**src/rtl/fp32_pkg.sv**
```systemverilog
// Shared float32 constants, field layout and the power-unit state encoding.
package fp32_pkg;

    localparam logic [31:0] FP_ONE  = 32'h3F80_0000;
    localparam logic [31:0] FP_QNAN = 32'h7FC0_0000;
    localparam logic [31:0] FP_PINF = 32'h7F80_0000;
    localparam int          BIAS    = 127;

    localparam int SIGN_W = 1;
    localparam int EXP_W  = 8;
    localparam int FRAC_W = 23;

    typedef struct packed {
        logic [SIGN_W-1:0] sign;
        logic [EXP_W-1:0]  exp;
        logic [FRAC_W-1:0] frac;
    } fp32_t;

    typedef enum logic [2:0] {
        S_IDLE,
        S_PREP,
        S_MUL_ACC,
        S_MUL_SQR,
        S_FIN
    } canmu_state_t;

endpackage

```
**src/rtl/fp32_mul.sv**
```systemverilog
// Float32 multiplier, RNE rounding, subnormals flushed to signed zero.
// Latency: combinational.
// Backpressure: none, pure function of a and b.
module fp32_mul
    import fp32_pkg::*;
(
    input  logic [31:0] a,
    input  logic [31:0] b,
    output logic [31:0] p,
    output logic        ovf
);

    fp32_t fa, fb;
    assign fa = a;
    assign fb = b;

    logic              sgn, a_nan, b_nan, a_inf, b_inf, a_zero, b_zero;
    logic [47:0]       prod;
    logic [23:0]       m;
    logic [24:0]       mr;
    logic              g, st, rnd;
    logic signed [9:0] ex;

    always_comb begin
        sgn    = fa.sign ^ fb.sign;
        a_nan  = (&fa.exp) & (|fa.frac);
        b_nan  = (&fb.exp) & (|fb.frac);
        a_inf  = (&fa.exp) & ~(|fa.frac);
        b_inf  = (&fb.exp) & ~(|fb.frac);
        a_zero = (fa.exp == '0);
        b_zero = (fb.exp == '0);
        prod   = {24'd0, 1'b1, fa.frac} * {24'd0, 1'b1, fb.frac};
        ex     = $signed({2'b00, fa.exp}) + $signed({2'b00, fb.exp}) - 10'sd127;
        m      = prod[46:23];
        g      = prod[22];
        st     = |prod[21:0];
        if (prod[47]) begin
            m  = prod[47:24];
            g  = prod[23];
            st = |prod[22:0];
            ex = ex + 10'sd1;
        end
        rnd = g & (st | m[0]);
        mr  = {1'b0, m} + {24'd0, rnd};
        // Rounding carry out of the mantissa renormalises to 1.0 x 2^(ex+1)
        if (mr[24]) begin
            m  = mr[24:1];
            ex = ex + 10'sd1;
        end else begin
            m  = mr[23:0];
        end

        ovf = 1'b0;
        if (a_nan || b_nan || (a_inf && b_zero) || (b_inf && a_zero)) begin
            p = FP_QNAN;
        end else if (a_inf || b_inf) begin
            p = {sgn, FP_PINF[30:0]};
        end else if (a_zero || b_zero) begin
            p = {sgn, 31'd0};
        end else if (ex >= 10'sd255) begin
            p   = {sgn, FP_PINF[30:0]};
            ovf = 1'b1;
        end else if (ex <= 10'sd0) begin
            p = {sgn, 31'd0};
        end else begin
            p = {sgn, ex[7:0], m[22:0]};
        end
    end

endmodule

```
**src/rtl/canmu_n.sv**
```systemverilog
// Iterative float32 power y^n, square-and-multiply over one shared multiplier.
// Latency: 2 + popcount(e) + bitlen(e) - 1 cycles from accepted start to done; specials take 2.
// Backpressure: start is only accepted in IDLE; starts while busy are dropped.
module canmu_n
    import fp32_pkg::*;
#(
    parameter int N_BITS = 16
) (
    input  logic        clk,
    input  logic        rst,
    input  logic        start,
    input  logic [31:0] y,
    input  logic [31:0] n,
    output logic        busy,
    output logic        done,
    output logic [31:0] ketqua,
    output logic        invalid,
    output logic        overflow
);

    localparam logic [8:0] BIG_EXP = 9'(BIAS + N_BITS);

    canmu_state_t        state;
    logic [31:0]         n_q, base, acc;
    logic [N_BITS-1:0]   e;
    logic [31:0]         mul_a, mul_p;
    logic                mul_ovf;

    assign mul_a = (state == S_MUL_ACC) ? acc : base;

    fp32_mul u_mul (
        .a   (mul_a),
        .b   (base),
        .p   (mul_p),
        .ovf (mul_ovf)
    );

    // Truncating float-to-unsigned conversion of the captured exponent
    logic [EXP_W-1:0]    n_exp;
    logic [7:0]          n_shift;
    logic [N_BITS+23:0]  n_wide;
    logic [N_BITS-1:0]   n_int;
    logic                n_bad, y_nan;

    always_comb begin
        n_exp   = n_q[30:23];
        n_shift = n_exp - 8'(BIAS);
        n_wide  = {{N_BITS{1'b0}}, 1'b1, n_q[22:0]} << n_shift;
        n_int   = (n_exp < 8'(BIAS)) ? '0 : n_wide[N_BITS+22:23];
        n_bad   = (&n_exp) || ({1'b0, n_exp} >= BIG_EXP) || (n_q[31] && (n_int != '0));
        y_nan   = (&base[30:23]) && (|base[22:0]);
    end

    always_ff @(posedge clk) begin
        if (rst) begin
            state    <= S_IDLE;
            busy     <= 1'b0;
            done     <= 1'b0;
            ketqua   <= '0;
            invalid  <= 1'b0;
            overflow <= 1'b0;
            n_q      <= '0;
            base     <= '0;
            acc      <= '0;
            e        <= '0;
        end else begin
            done <= 1'b0;
            case (state)
                S_IDLE: begin
                    if (start) begin
                        base     <= y;
                        n_q      <= n;
                        busy     <= 1'b1;
                        invalid  <= 1'b0;
                        overflow <= 1'b0;
                        state    <= S_PREP;
                    end
                end
                S_PREP: begin
                    acc <= FP_ONE;
                    e   <= n_int;
                    if (n_bad) begin
                        acc     <= FP_QNAN;
                        invalid <= 1'b1;
                        state   <= S_FIN;
                    end else if (n_int == '0) begin
                        state   <= S_FIN;
                    end else if (y_nan) begin
                        acc     <= FP_QNAN;
                        invalid <= 1'b1;
                        state   <= S_FIN;
                    end else if (n_int[0]) begin
                        state   <= S_MUL_ACC;
                    end else begin
                        state   <= S_MUL_SQR;
                    end
                end
                S_MUL_ACC: begin
                    acc      <= mul_p;
                    overflow <= overflow | mul_ovf;
                    state    <= (|e[N_BITS-1:1]) ? S_MUL_SQR : S_FIN;
                end
                S_MUL_SQR: begin
                    base     <= mul_p;
                    overflow <= overflow | mul_ovf;
                    e        <= e >> 1;
                    // e > 1 here, so a clear next bit always means another square
                    state    <= e[1] ? S_MUL_ACC : S_MUL_SQR;
                end
                S_FIN: begin
                    ketqua <= acc;
                    done   <= 1'b1;
                    busy   <= 1'b0;
                    state  <= S_IDLE;
                end
                default: state <= S_IDLE;
            endcase
        end
    end

endmodule

```
**config.mk**
```make
export PLATFORM = ihp-sg13g2
export DESIGN_NAME = canmu_n
export DESIGN_NICKNAME = d
export VERILOG_FILES = /design/src/rtl/fp32_pkg.sv /design/src/rtl/fp32_mul.sv /design/src/rtl/canmu_n.sv
export SDC_FILE = /design/constraint.sdc
export NUM_CORES = 2
export LEC_CHECK = 0
export BUFFER_PORTS_ARGS = -buffer_cell sg13g2_buf_2
export CORE_ASPECT_RATIO = 0.7
export CORE_MARGIN = 20
export CORE_UTILIZATION = 57
export CTS_BUF_LIST = sg13g2_buf_4 sg13g2_buf_8
export CTS_CLUSTER_SIZE = 5
export DETAILED_ROUTE_END_ITERATION = 10
export PLACE_DENSITY = 0.82
export SYNTH_ARGS = -nofsm -noshare
export SYNTH_HDL_FRONTEND = slang
export SYNTH_SLANG_ARGS = --single-unit
```
**constraint.sdc**
```tcl
create_clock -name clk -period 8.7 [get_ports clk]
set_clock_uncertainty 0.15 [all_clocks]
set_input_delay 1.305 -clock clk [delete_from_list [all_inputs] [get_ports clk]]
set_output_delay 1.305 -clock clk [all_outputs]
set_load 0.005 [all_outputs]
```
**ihp-sg13g2_excerpts/config.mk**
```make
# Some lines of ihp-sg13g2/config.mk
# The design's config.mk overrides what is set with ?=.
export DONT_USE_CELLS += \
sg13g2_lgcp_1 \
sg13g2_sighold \
sg13g2_slgcp_1 \
sg13g2_dfrbp_2
export IO_PLACER_V ?= Metal2
export IO_PLACER_H ?= Metal3
export MIN_ROUTING_LAYER    ?= Metal2
export MAX_ROUTING_LAYER    ?= Metal5
```
**ihp-sg13g2_excerpts/tech.lef**
```lef
# Some lines of ihp-sg13g2/lef/sg13g2_tech.lef
LAYER Metal2
  TYPE ROUTING ;
  DIRECTION VERTICAL ;
  PITCH 0.48 ;
  WIDTH 0.20 ;
END Metal2
LAYER Metal3
  TYPE ROUTING ;
  DIRECTION HORIZONTAL ;
  PITCH 0.42 ;
  WIDTH 0.20 ;
END Metal3
LAYER Metal4
  TYPE ROUTING ;
  DIRECTION VERTICAL ;
  PITCH 0.48 ;
  WIDTH 0.20 ;
END Metal4
LAYER Metal5
  TYPE ROUTING ;
  DIRECTION HORIZONTAL ;
  PITCH 0.42 ;
  WIDTH 0.20 ;
END Metal5
# Some lines of ihp-sg13g2/lef/sg13g2_stdcell.lef
SITE CoreSite
  CLASS CORE ;
  SIZE 0.48 BY 3.78 ;
END CoreSite
```
**ihp-sg13g2_excerpts/setRC.tcl**
```tcl
# Some lines of ihp-sg13g2/setRC.tcl
# Resistance in kohm and capacitance in pF, per um of wire. Final timing uses extracted values instead.
set_layer_rc -layer Metal2 -resistance 2.53519E-03 -capacitance 1.69121E-04
set_layer_rc -layer Metal3 -resistance 1.54329E-03 -capacitance 1.82832E-04
set_layer_rc -layer Metal4 -resistance 6.31424E-04 -capacitance 1.66454E-04
set_layer_rc -layer Metal5 -resistance 6.84051E-04 -capacitance 8.57431E-05
set_wire_rc -signal -resistance 2.07259E-03 -capacitance 1.73072E-04
set_wire_rc -clock -resistance 2.48603E-03 -capacitance 1.44812E-04
```
**ihp-sg13g2_excerpts/cells.lib**
```liberty
/* An excerpt, not the whole library; the values are those that the flow read. Cells: for some kinds
   of gate, the type with the most total area after synthesis. Some cells of the worst setup path
   after layout are included. Some of that path's arcs have their delay table, with only the index
   points near the path's slews and loads. Of an arc's conditions, only those that set its delay on
   the path are kept. Other cells, attributes and tables are omitted. */
/* ihp-sg13g2/lib/sg13g2_stdcell_typ_1p20V_25C.lib */
library (sg13g2_stdcell_typ_1p20V_25C) {
  delay_model : table_lookup;
  capacitive_load_unit (1,pf);
  leakage_power_unit : "1pW";
  time_unit : "1ns";
  voltage_unit : "1V";
  input_threshold_pct_fall : 50;
  input_threshold_pct_rise : 50;
  nom_temperature : 25;
  nom_voltage : 1.2;
  output_threshold_pct_fall : 50;
  output_threshold_pct_rise : 50;
  slew_lower_threshold_pct_fall : 20;
  slew_lower_threshold_pct_rise : 20;
  slew_upper_threshold_pct_fall : 80;
  slew_upper_threshold_pct_rise : 80;
  operating_conditions (sg13g2_stdcell_typ_1p20V_25C) {
    process : 1;
    temperature : 25;
    voltage : 1.2;
  }
  lu_table_template (TIMING_DELAY_7x7ds1) {
    variable_1 : input_net_transition;
    variable_2 : total_output_net_capacitance;
  }
  cell (sg13g2_a21oi_1) {
    area : 9.072;
    cell_leakage_power : 114.477;
    pin (Y) {
      direction : "output";
      function : "!((A1*A2)+B1)";
    }
    pin (A1) {
      direction : "input";
      capacitance : 0.00301392;
      rise_capacitance : 0.00298592;
      fall_capacitance : 0.00304192;
    }
    pin (A2) {
      direction : "input";
      capacitance : 0.00304949;
      rise_capacitance : 0.00309582;
      fall_capacitance : 0.00300316;
    }
    pin (B1) {
      direction : "input";
      capacitance : 0.00287829;
      rise_capacitance : 0.0029488;
      fall_capacitance : 0.00280779;
    }
  }
  cell (sg13g2_a221oi_1) {
    area : 14.5152;
    pin (Y) {
      direction : "output";
      function : "!((A1*A2)+(B1*B2)+C1)";
      timing () {
        related_pin : "A2";
        timing_sense : negative_unate;
        timing_type : combinational;
        when : "(A1 * !B1 * !B2 * !C1)";
        cell_fall (TIMING_DELAY_7x7ds1) {
          index_1 ("0.0186, 0.0966, 0.174");
          index_2 ("0.001, 0.0234");
          values ( \
            "0.0552026, 0.155315", \
            "0.0883934, 0.192661", \
            "0.112074, 0.226075" \
          );
        }
      }
    }
    pin (A1) {
      direction : "input";
      capacitance : 0.00296655;
      rise_capacitance : 0.00294125;
      fall_capacitance : 0.00299185;
    }
    pin (A2) {
      direction : "input";
      capacitance : 0.00300247;
      rise_capacitance : 0.00305076;
      fall_capacitance : 0.00295419;
    }
    pin (B1) {
      direction : "input";
      capacitance : 0.00292453;
      rise_capacitance : 0.00291621;
      fall_capacitance : 0.00293285;
    }
    pin (B2) {
      direction : "input";
      capacitance : 0.00302059;
      rise_capacitance : 0.00308525;
      fall_capacitance : 0.00295594;
    }
    pin (C1) {
      direction : "input";
      capacitance : 0.0028559;
      rise_capacitance : 0.00293337;
      fall_capacitance : 0.00277843;
    }
  }
  cell (sg13g2_buf_1) {
    area : 7.2576;
    pin (X) {
      direction : "output";
      function : "A";
      timing () {
        related_pin : "A";
        timing_sense : positive_unate;
        timing_type : combinational;
        cell_rise (TIMING_DELAY_7x7ds1) {
          index_1 ("0.0186, 0.0966, 0.174, 0.3294");
          index_2 ("0.001, 0.0234, 0.039, 0.0648, 0.108");
          values ( \
            "0.0497009, 0.115315, 0.158891, 0.230819, 0.350969", \
            "0.0829743, 0.149228, 0.192875, 0.26469, 0.385024", \
            "0.103788, 0.170779, 0.214343, 0.286279, 0.406452", \
            "0.132908, 0.202704, 0.246186, 0.317797, 0.437829" \
          );
        }
      }
    }
    pin (A) {
      direction : "input";
      capacitance : 0.00226339;
      rise_capacitance : 0.00229273;
      fall_capacitance : 0.00223405;
    }
  }
  cell (sg13g2_dfrbpq_1) {
    area : 48.9888;
    cell_leakage_power : 510.516;
    pin (Q) {
      direction : "output";
      function : "IQ";
    }
    pin (CLK) {
      direction : "input";
      capacitance : 0.00276968;
      rise_capacitance : 0.00296935;
      fall_capacitance : 0.00253673;
    }
    pin (D) {
      direction : "input";
      capacitance : 0.00141962;
      rise_capacitance : 0.00140953;
      fall_capacitance : 0.00142972;
    }
    pin (RESET_B) {
      direction : "input";
      capacitance : 0.00508666;
      rise_capacitance : 0.00509659;
      fall_capacitance : 0.00507838;
    }
    ff (IQ,IQN) {
      clear : "RESET_B'";
      clocked_on : "CLK";
      next_state : "D";
    }
  }
  cell (sg13g2_nand2_1) {
    area : 7.2576;
    pin (Y) {
      direction : "output";
      function : "!(A*B)";
      timing () {
        related_pin : "A";
        timing_sense : negative_unate;
        timing_type : combinational;
        cell_rise (TIMING_DELAY_7x7ds1) {
          index_1 ("0.174, 0.3294");
          index_2 ("0.039, 0.0648, 0.108");
          values ( \
            "0.213434, 0.287968, 0.407899", \
            "0.278617, 0.36541, 0.493274" \
          );
        }
      }
    }
    pin (A) {
      direction : "input";
      capacitance : 0.00288593;
      rise_capacitance : 0.00292764;
      fall_capacitance : 0.00284422;
    }
    pin (B) {
      direction : "input";
      capacitance : 0.00297812;
      rise_capacitance : 0.00309603;
      fall_capacitance : 0.0028602;
    }
  }
  cell (sg13g2_nor2_1) {
    area : 7.2576;
    pin (Y) {
      direction : "output";
      function : "!(A+B)";
      timing () {
        related_pin : "A";
        timing_sense : negative_unate;
        timing_type : combinational;
        cell_rise (TIMING_DELAY_7x7ds1) {
          index_1 ("0.0186, 0.0966, 0.174");
          index_2 ("0.001, 0.0234, 0.039");
          values ( \
            "0.0419479, 0.172917, 0.262696", \
            "0.0656106, 0.20404, 0.294121", \
            "0.078468, 0.231196, 0.322426" \
          );
        }
      }
    }
    pin (A) {
      direction : "input";
      capacitance : 0.00304068;
      rise_capacitance : 0.00301218;
      fall_capacitance : 0.00306918;
    }
    pin (B) {
      direction : "input";
      capacitance : 0.00291906;
      rise_capacitance : 0.00299277;
      fall_capacitance : 0.00284534;
    }
  }
  cell (sg13g2_o21ai_1) {
    area : 9.072;
    pin (Y) {
      direction : "output";
      function : "!((A1+A2)*B1)";
      timing () {
        related_pin : "A1";
        timing_sense : negative_unate;
        timing_type : combinational;
        cell_fall (TIMING_DELAY_7x7ds1) {
          index_1 ("0.0966, 0.174, 0.3294");
          index_2 ("0.001, 0.0234, 0.039");
          values ( \
            "0.0732122, 0.176555, 0.241735", \
            "0.089886, 0.206298, 0.274053", \
            "0.11147, 0.254549, 0.329951" \
          );
        }
      }
    }
    pin (A1) {
      direction : "input";
      capacitance : 0.00337155;
      rise_capacitance : 0.00346418;
      fall_capacitance : 0.00327892;
    }
    pin (A2) {
      direction : "input";
      capacitance : 0.0033406;
      rise_capacitance : 0.00352754;
      fall_capacitance : 0.00315366;
    }
    pin (B1) {
      direction : "input";
      capacitance : 0.00320963;
      rise_capacitance : 0.00329962;
      fall_capacitance : 0.00311964;
    }
  }
  cell (sg13g2_or2_1) {
    area : 9.072;
    pin (X) {
      direction : "output";
      function : "(A+B)";
      timing () {
        related_pin : "B";
        timing_sense : positive_unate;
        timing_type : combinational;
        cell_fall (TIMING_DELAY_7x7ds1) {
          index_1 ("0.0966, 0.174, 0.3294, 0.6408");
          index_2 ("0.001, 0.0234");
          values ( \
            "0.117977, 0.183621", \
            "0.140645, 0.207804", \
            "0.173712, 0.24389", \
            "0.219241, 0.296161" \
          );
        }
      }
    }
    pin (A) {
      direction : "input";
      capacitance : 0.00246875;
      rise_capacitance : 0.0024593;
      fall_capacitance : 0.00247819;
    }
    pin (B) {
      direction : "input";
      capacitance : 0.00229712;
      rise_capacitance : 0.00234896;
      fall_capacitance : 0.00224527;
    }
  }
  cell (sg13g2_xnor2_1) {
    area : 14.5152;
    cell_leakage_power : 194.767;
    pin (Y) {
      direction : "output";
      function : "!(A^B)";
    }
    pin (A) {
      direction : "input";
      capacitance : 0.00562179;
      rise_capacitance : 0.00565498;
      fall_capacitance : 0.0055886;
    }
    pin (B) {
      direction : "input";
      capacitance : 0.00508831;
      rise_capacitance : 0.00510961;
      fall_capacitance : 0.00506701;
    }
  }
  cell (sg13g2_xor2_1) {
    area : 14.5152;
    pin (X) {
      direction : "output";
      function : "(A^B)";
      timing () {
        related_pin : "A";
        timing_sense : positive_unate;
        timing_type : combinational;
        when : "!B";
        cell_rise (TIMING_DELAY_7x7ds1) {
          index_1 ("0.174, 0.3294");
          index_2 ("0.001, 0.0234");
          values ( \
            "0.133612, 0.266107", \
            "0.170334, 0.302101" \
          );
        }
      }
    }
    pin (A) {
      direction : "input";
      capacitance : 0.00574527;
      rise_capacitance : 0.00581365;
      fall_capacitance : 0.00567688;
    }
    pin (B) {
      direction : "input";
      capacitance : 0.00513561;
      rise_capacitance : 0.00521677;
      fall_capacitance : 0.00505445;
    }
  }
}
```
==> The excerpt's cells in the synthesized netlist <==
{ "synth_cells_by_type": {"columns": ["cell", "count", "total_area_um2"], "rows": [
  ["xnor2_1", 657, 9536.5],
  ["dfrbpq_1", 150, 7348.3],
  ["a21oi_1", 799, 7248.5],
  ["o21ai_1", 797, 7230.4],
  ["nand2_1", 934, 6778.6],
  ["buf_1", 762, 5530.3],
  ["nor2_1", 586, 4253.0],
  ["xor2_1", 260, 3774.0],
  ["a221oi_1", 242, 3512.7],
  ["or2_1", 97, 880.0],
  ["other types (31)", 3268, 37775.0],
  ["all cells", 8552, 93867.2]
]} }

==> Worst setup path after layout, arc by arc <==
Loads are pin plus wire capacitance. Wire resistance can move a delay away from a plain table lookup.
{ "layout_launch": {"kind": "register to register", "launch_clk_at_ns": 0.3065} }
{ "layout_arcs": {"columns": ["cell", "pins", "edge_in_out", "input_wire_delay_ns", "input_slew_ns", "output_load_pF", "arc_delay_ns", "out_arrival_ns"], "rows": [
  ["dfrbpq_1", "CLK to Q", "rise to fall", 0.0000, 0.0268, 0.0345, 0.2373, 0.5438],
  ["buf_1", "A to X", "fall to fall", 0.0006, 0.1109, 0.0403, 0.1831, 0.7275],
  ["nor2b_1", "A to Y", "fall to rise", 0.0010, 0.1302, 0.0801, 0.5448, 1.2733],
  ["nand2_1", "B to Y", "rise to fall", 0.0018, 0.6614, 0.0410, 0.4362, 1.7113],
  ["nand2_1", "A to Y", "fall to rise", 0.0004, 0.3183, 0.0694, 0.3719, 2.0836],
  ["buf_1", "A to X", "rise to rise", 0.0011, 0.3196, 0.0334, 0.2282, 2.3128],
  ["a221oi_1", "A2 to Y", "rise to fall", 0.0006, 0.1430, 0.0102, 0.1479, 2.4613],
  ["nor4_2", "B to Y", "fall to rise", 0.0002, 0.1305, 0.0275, 0.2998, 2.7612],
  ["xnor2_1", "B to Y", "rise to rise", 0.0009, 0.2825, 0.0207, 0.2698, 3.0319],
  ["xnor2_1", "B to Y", "rise to rise", 0.0006, 0.2346, 0.0214, 0.2583, 3.2908],
  ["xnor2_1", "B to Y", "rise to rise", 0.0001, 0.2293, 0.0293, 0.3077, 3.5985],
  ["xor2_1", "A to X", "rise to rise", 0.0003, 0.2806, 0.0149, 0.2407, 3.8395],
  ["[14 not listed]", null, null, null, null, null, null, null],
  ["xnor2_1", "B to Y", "rise to rise", 0.0002, 0.3478, 0.0097, 0.1952, 6.5390],
  ["nand4_1", "D to Y", "rise to fall", 0.0001, 0.1543, 0.0180, 0.2627, 6.8018],
  ["or2_1", "B to X", "fall to fall", 0.0001, 0.2476, 0.0082, 0.1784, 6.9803],
  ["nand3b_1", "A_N to Y", "fall to fall", 0.0001, 0.0477, 0.0124, 0.1583, 7.1386],
  ["a21oi_1", "A2 to Y", "fall to rise", 0.0001, 0.1268, 0.0090, 0.1403, 7.2791],
  ["o21ai_1", "A1 to Y", "rise to fall", 0.0001, 0.1098, 0.0115, 0.1256, 7.4047],
  ["nor2_1", "A to Y", "fall to rise", 0.0001, 0.0902, 0.0189, 0.1737, 7.5785],
  ["buf_2", "A to X", "rise to rise", 0.0003, 0.1773, 0.0319, 0.1672, 7.7460],
  ["buf_1", "A to X", "rise to rise", 0.0006, 0.0774, 0.0188, 0.1273, 7.8739],
  ["buf_1", "A to X", "rise to rise", 0.0001, 0.0848, 0.0452, 0.2043, 8.0783],
  ["nand4_1", "B to Y", "rise to fall", 0.0013, 0.1889, 0.0046, 0.1504, 8.2300],
  ["a221oi_1", "B1 to Y", "fall to rise", 0.0000, 0.1244, 0.0030, 0.1479, 8.3779]
]} }
{ "layout_path_end": {"arrival_ns": 8.3779, "t_required_ns": 8.7076, "path_slack_ns": 0.3297} }

==> flow_summary.yaml <==
grt:
  grt_pass1_vias: 58100
  grt_max_degree: 17
  grt_pass1_wl_mm: 419
  antenna_found_initial: 0
  grt_overflow_total: 0
  grt.total_usage: 0.179
placed_design:
  place_congestion: 0.790
  dp_cells: 8124
  placed_area_sq_um: 86300
  io_buffers: 102
  dp.final_hpwl_mm: 244
finish:
  layout-drive-gt1-share: 0.0313
  antenna_cells: 0
  nets: 8264
  multi_input_area_sq_um: 70300
  finalInstanceArea_sq_um: 87700
  synthToLayoutAreaGrowth_pct: -6.56
  utilization: 0.538
  seq_area_sq_um: 7350
  nFillCells: 9789
  instances_no_fill: 8205
critical_path:
  end_kind: "register"
  crit_arrival_ps: 8380
  critPathKind: "reg2reg"
  crit_required_ps: 8710
  rrSetupSlack_ps: 330
  cp-start-kind: "register"
  path_max_fanout: 8
  slowest_delay_ps: 540
  r2r_cells: 37
  crit_path_top_delay_cell: "nor2b_1"
  crit_top_cell: "xnor2_1"
  r2r-start: "state[2]$_SDFFE_PP0P_"
  r2r_end: "base[3]$_SDFFE_PP0P_"
timing:
  setup-tns-final_ps: 0
  fin_crit_ps: 8370
  timing.hold.ws_ps: 141
  drv_slew: 0
  worst_pin_slew_ps: 790
  slew_headroom: 0.685
  setup_viol: 0
  hold_viol: 0
  finalCritPeriodShare: 0.962
  fmax_mhz: 119
  fanout_violations: 1
drt:
  ant_nets: 0
  wire_per_inst_microns: 35.3
  dr.pass1.iters: 6
  num_vias: 64100
  drc_errors: 0
  wirelength_mm: 290
  routed_via_density: 7.82
  drt_iter0_drc: 7633
clock_tree:
  cts_tree: "done"
  cts_sinks: 150
  cts-hold-fix-buffers: 0
  clock_path_buffers: 3
  cts_buffers: 49
  cts-root-buf: "buf_8"
  clk_pin_slew_ps: 30
  ctsHtreeMaxLevel: 5
  worstSkewPairLatency_ps: 320
synthesis:
  synth-seq-area-share: 0.0783
  avgSynthCellArea_sq_um: 11.0
  synth-seq-cells: 150
  yosysUniqueCellTypes: 41
  syn_area_sq_um: 93900
  syn_inst: 8552
  yosys_warnings: 1
floorplan:
  initial_core_util: 0.576
  ios: 103
  core_sq_um: 163000
  dieArea_sq_um: 199000
  die_h_microns: 380
  die_w_microns: 525
  tap_cells: 0
  std_cell_rows: 89
hold_path:
  holdCritPathClass: "reg2reg"
  hp-start: "overflow$_SDFFE_PP0P_"
  hold_depth: 2
  hold-path-endpoint: "overflow$_SDFFE_PP0P_"
status:
  violations: "max-fanout violations"
  status: "finished, violations left"
pwr:
  ir_drop_mv: 14.7
  power_density_nw_per_um2: 122
  p_leak_nw: 5040
run:
  max_cap_violations: 0
==> critical path, delay by kind of cell (launching register included) <==
| kind | cells | cell delay, ps |
|---|---|---|
| AND/OR/NAND/NOR | 12 | 3140 |
| XOR/XNOR | 10 | 2170 |
| AO/OA/AOI/OAI | 8 | 1300 |
| buffers and inverters | 6 | 1050 |
| flip-flops | 1 | 240 |
| multiplexers | 1 | 180 |
==> timing repair <==
action,in CTS,in global routing
setup buffers,0,22
gates resized for setup,0,1
setup endpoints to repair,0,49
==> how the worst max path moves through the flow <==
stage / cells after the start / end / from / slack [ps]
after CTS: 39 / acc[4]$_SDFFE_PP0P_ / state[1]$_SDFFE_PP0P_ / 410
after floorplan: 50 / acc[12]$_SDFFE_PP0P_ / state[1]$_SDFFE_PP0P_ / 2810
after global routing: 42 / base[3]$_SDFFE_PP0P_ / state[1]$_SDFFE_PP0P_ / -6
after global placement: 39 / acc[2]$_SDFFE_PP0P_ / state[1]$_SDFFE_PP0P_ / 850
after detailed placement: 40 / base[3]$_SDFFE_PP0P_ / state[1]$_SDFFE_PP0P_ / 470
final: 37 / base[3]$_SDFFE_PP0P_ / state[2]$_SDFFE_PP0P_ / 330
==> state kept, by name (all words and copies together), names as in the netlist, 3 cells and up <==
| name | flops |
|---|---|
| base | 32 |
| n_q | 32 |
| e | 15 |
| ketqua | 32 |
| state | 3 |
| acc | 32 |
==> cells in the mapped netlist <==
library cell | number | share of area
a22oi_1 | 262 | 0.030
buf_1 | 762 | 0.059
nor2_1 | 586 | 0.045
a21o_2 | 1 | 0.00015
nor4_2 | 8 | 0.0019
dfrbpq_1 | 150 | 0.078
and2_1 | 253 | 0.024
nor4_1 | 79 | 0.0092
a21o_1 | 267 | 0.036
nand3b_1 | 52 | 0.0070
buf_8 | 108 | 0.027
mux2_1 | 116 | 0.022
and3_1 | 63 | 0.0085
tiehi | 1 | 0.000077
buf_2 | 371 | 0.036
a21oi_1 | 799 | 0.077
nor2b_2 | 1 | 0.00014
xnor2_1 | 657 | 0.10
nor2b_1 | 100 | 0.0097
inv_1 | 187 | 0.011
a21oi_2 | 40 | 0.0062
mux4_1 | 24 | 0.0097
nor3_1 | 177 | 0.017
or3_1 | 87 | 0.012
or4_1 | 22 | 0.0034
nand2_2 | 7 | 0.00081
buf_16 | 26 | 0.013
or2_1 | 97 | 0.0094
xor2_1 | 260 | 0.040
nor3_2 | 10 | 0.0017
a221oi_1 | 242 | 0.037
inv_2 | 2 | 0.00015
nand2b_2 | 1 | 0.00015
nand2_1 | 934 | 0.072
and4_1 | 46 | 0.0071
nand3_1 | 370 | 0.036
buf_4 | 180 | 0.028
nand2b_1 | 147 | 0.014
nand4_1 | 254 | 0.029
o21ai_1 | 797 | 0.077
nor2_2 | 6 | 0.00070
==> layout make-up <==
| class | count | area share |
|---|---|---|
| repair buffers | 892 | 0.0774 |
| tie cells | 150 | 0.0124 |
| clock buffers | 49 | 0.0132 |
| multi-input cells | 6765 | 0.801 |
| clock inverters | 10 | 0.000621 |
| flip-flops and latches | 150 | 0.0838 |
| inverters | 189 | 0.0118 |
==> stage by stage <==
stage          setup WS, ps  total power [W]
3_3_place_gp            845          0.00921
6_report                330           0.0107
5_1_grt               -5.75           0.0113
4_1_cts                 407           0.0102
3_5_place_dp            471          0.00948
2_1_floorplan          2810          0.00782
==> cells in the final DEF, fill, tap and decap left out, types with 7 or more instances in the layout <==
| cell type | count |
|---|---|
| nor4_1 | 79 |
| and2_1 | 253 |
| a221oi_1 | 242 |
| a21o_1 | 267 |
| buf_2 | 124 |
| nand2_2 | 7 |
| or3_1 | 87 |
| xor2_1 | 260 |
| nor4_2 | 8 |
| nor3_2 | 10 |
| nor2_1 | 585 |
| mux2_1 | 116 |
| nor2b_1 | 100 |
| nor2_2 | 7 |
| xnor2_1 | 657 |
| inv_1 | 197 |
| tiehi | 150 |
| a21oi_1 | 799 |
| nand2b_1 | 147 |
| nand3_1 | 370 |
| o21ai_1 | 797 |
| a21oi_2 | 40 |
| buf_8 | 53 |
| nand3b_1 | 52 |
| or4_1 | 22 |
| a22oi_1 | 262 |
| or2_1 | 97 |
| nand4_1 | 254 |
| nor3_1 | 177 |
| and3_1 | 63 |
| nand2_1 | 934 |
| buf_1 | 761 |
| dfrbpq_1 | 150 |
| mux4_1 | 24 |
| and4_1 | 46 |
==> where the power goes <==
group	switching [W]	total (W)	internal (W)
combinational	0.00594	0.00892	0.00298
clock	0.000241	0.000661	0.000416
sequential	0.0000785	0.00109	0.00101
total	0.00626	0.0107	0.00441
==> per-layer routing <==
metal,up-vias,GRT usage,wire length (microns)
Metal5,-,0.0398,24400
Metal4,1494,0.0312,40100
Metal3,6340,0.304,127000
Metal2,27900,0.341,97500
Metal1,28500,-,-
==> logic make-up (layout without fill, tap and decap cells) <==
| family | Yosys count | after routing | synth area share |
|---|---|---|---|
| xor+xnor | 917 | 917 | 0.142 |
| simple gates | 3300 | 3300 | 0.310 |
| buf+inv | 1636 | 1140 | 0.173 |
| flops | 150 | 150 | 0.0783 |
| other cells | 1 | 150 | 0.0000773 |
| compound gates | 2408 | 2408 | 0.264 |
| mux | 140 | 140 | 0.0322 |
Note: power is estimated with default switching activity, not from simulation.
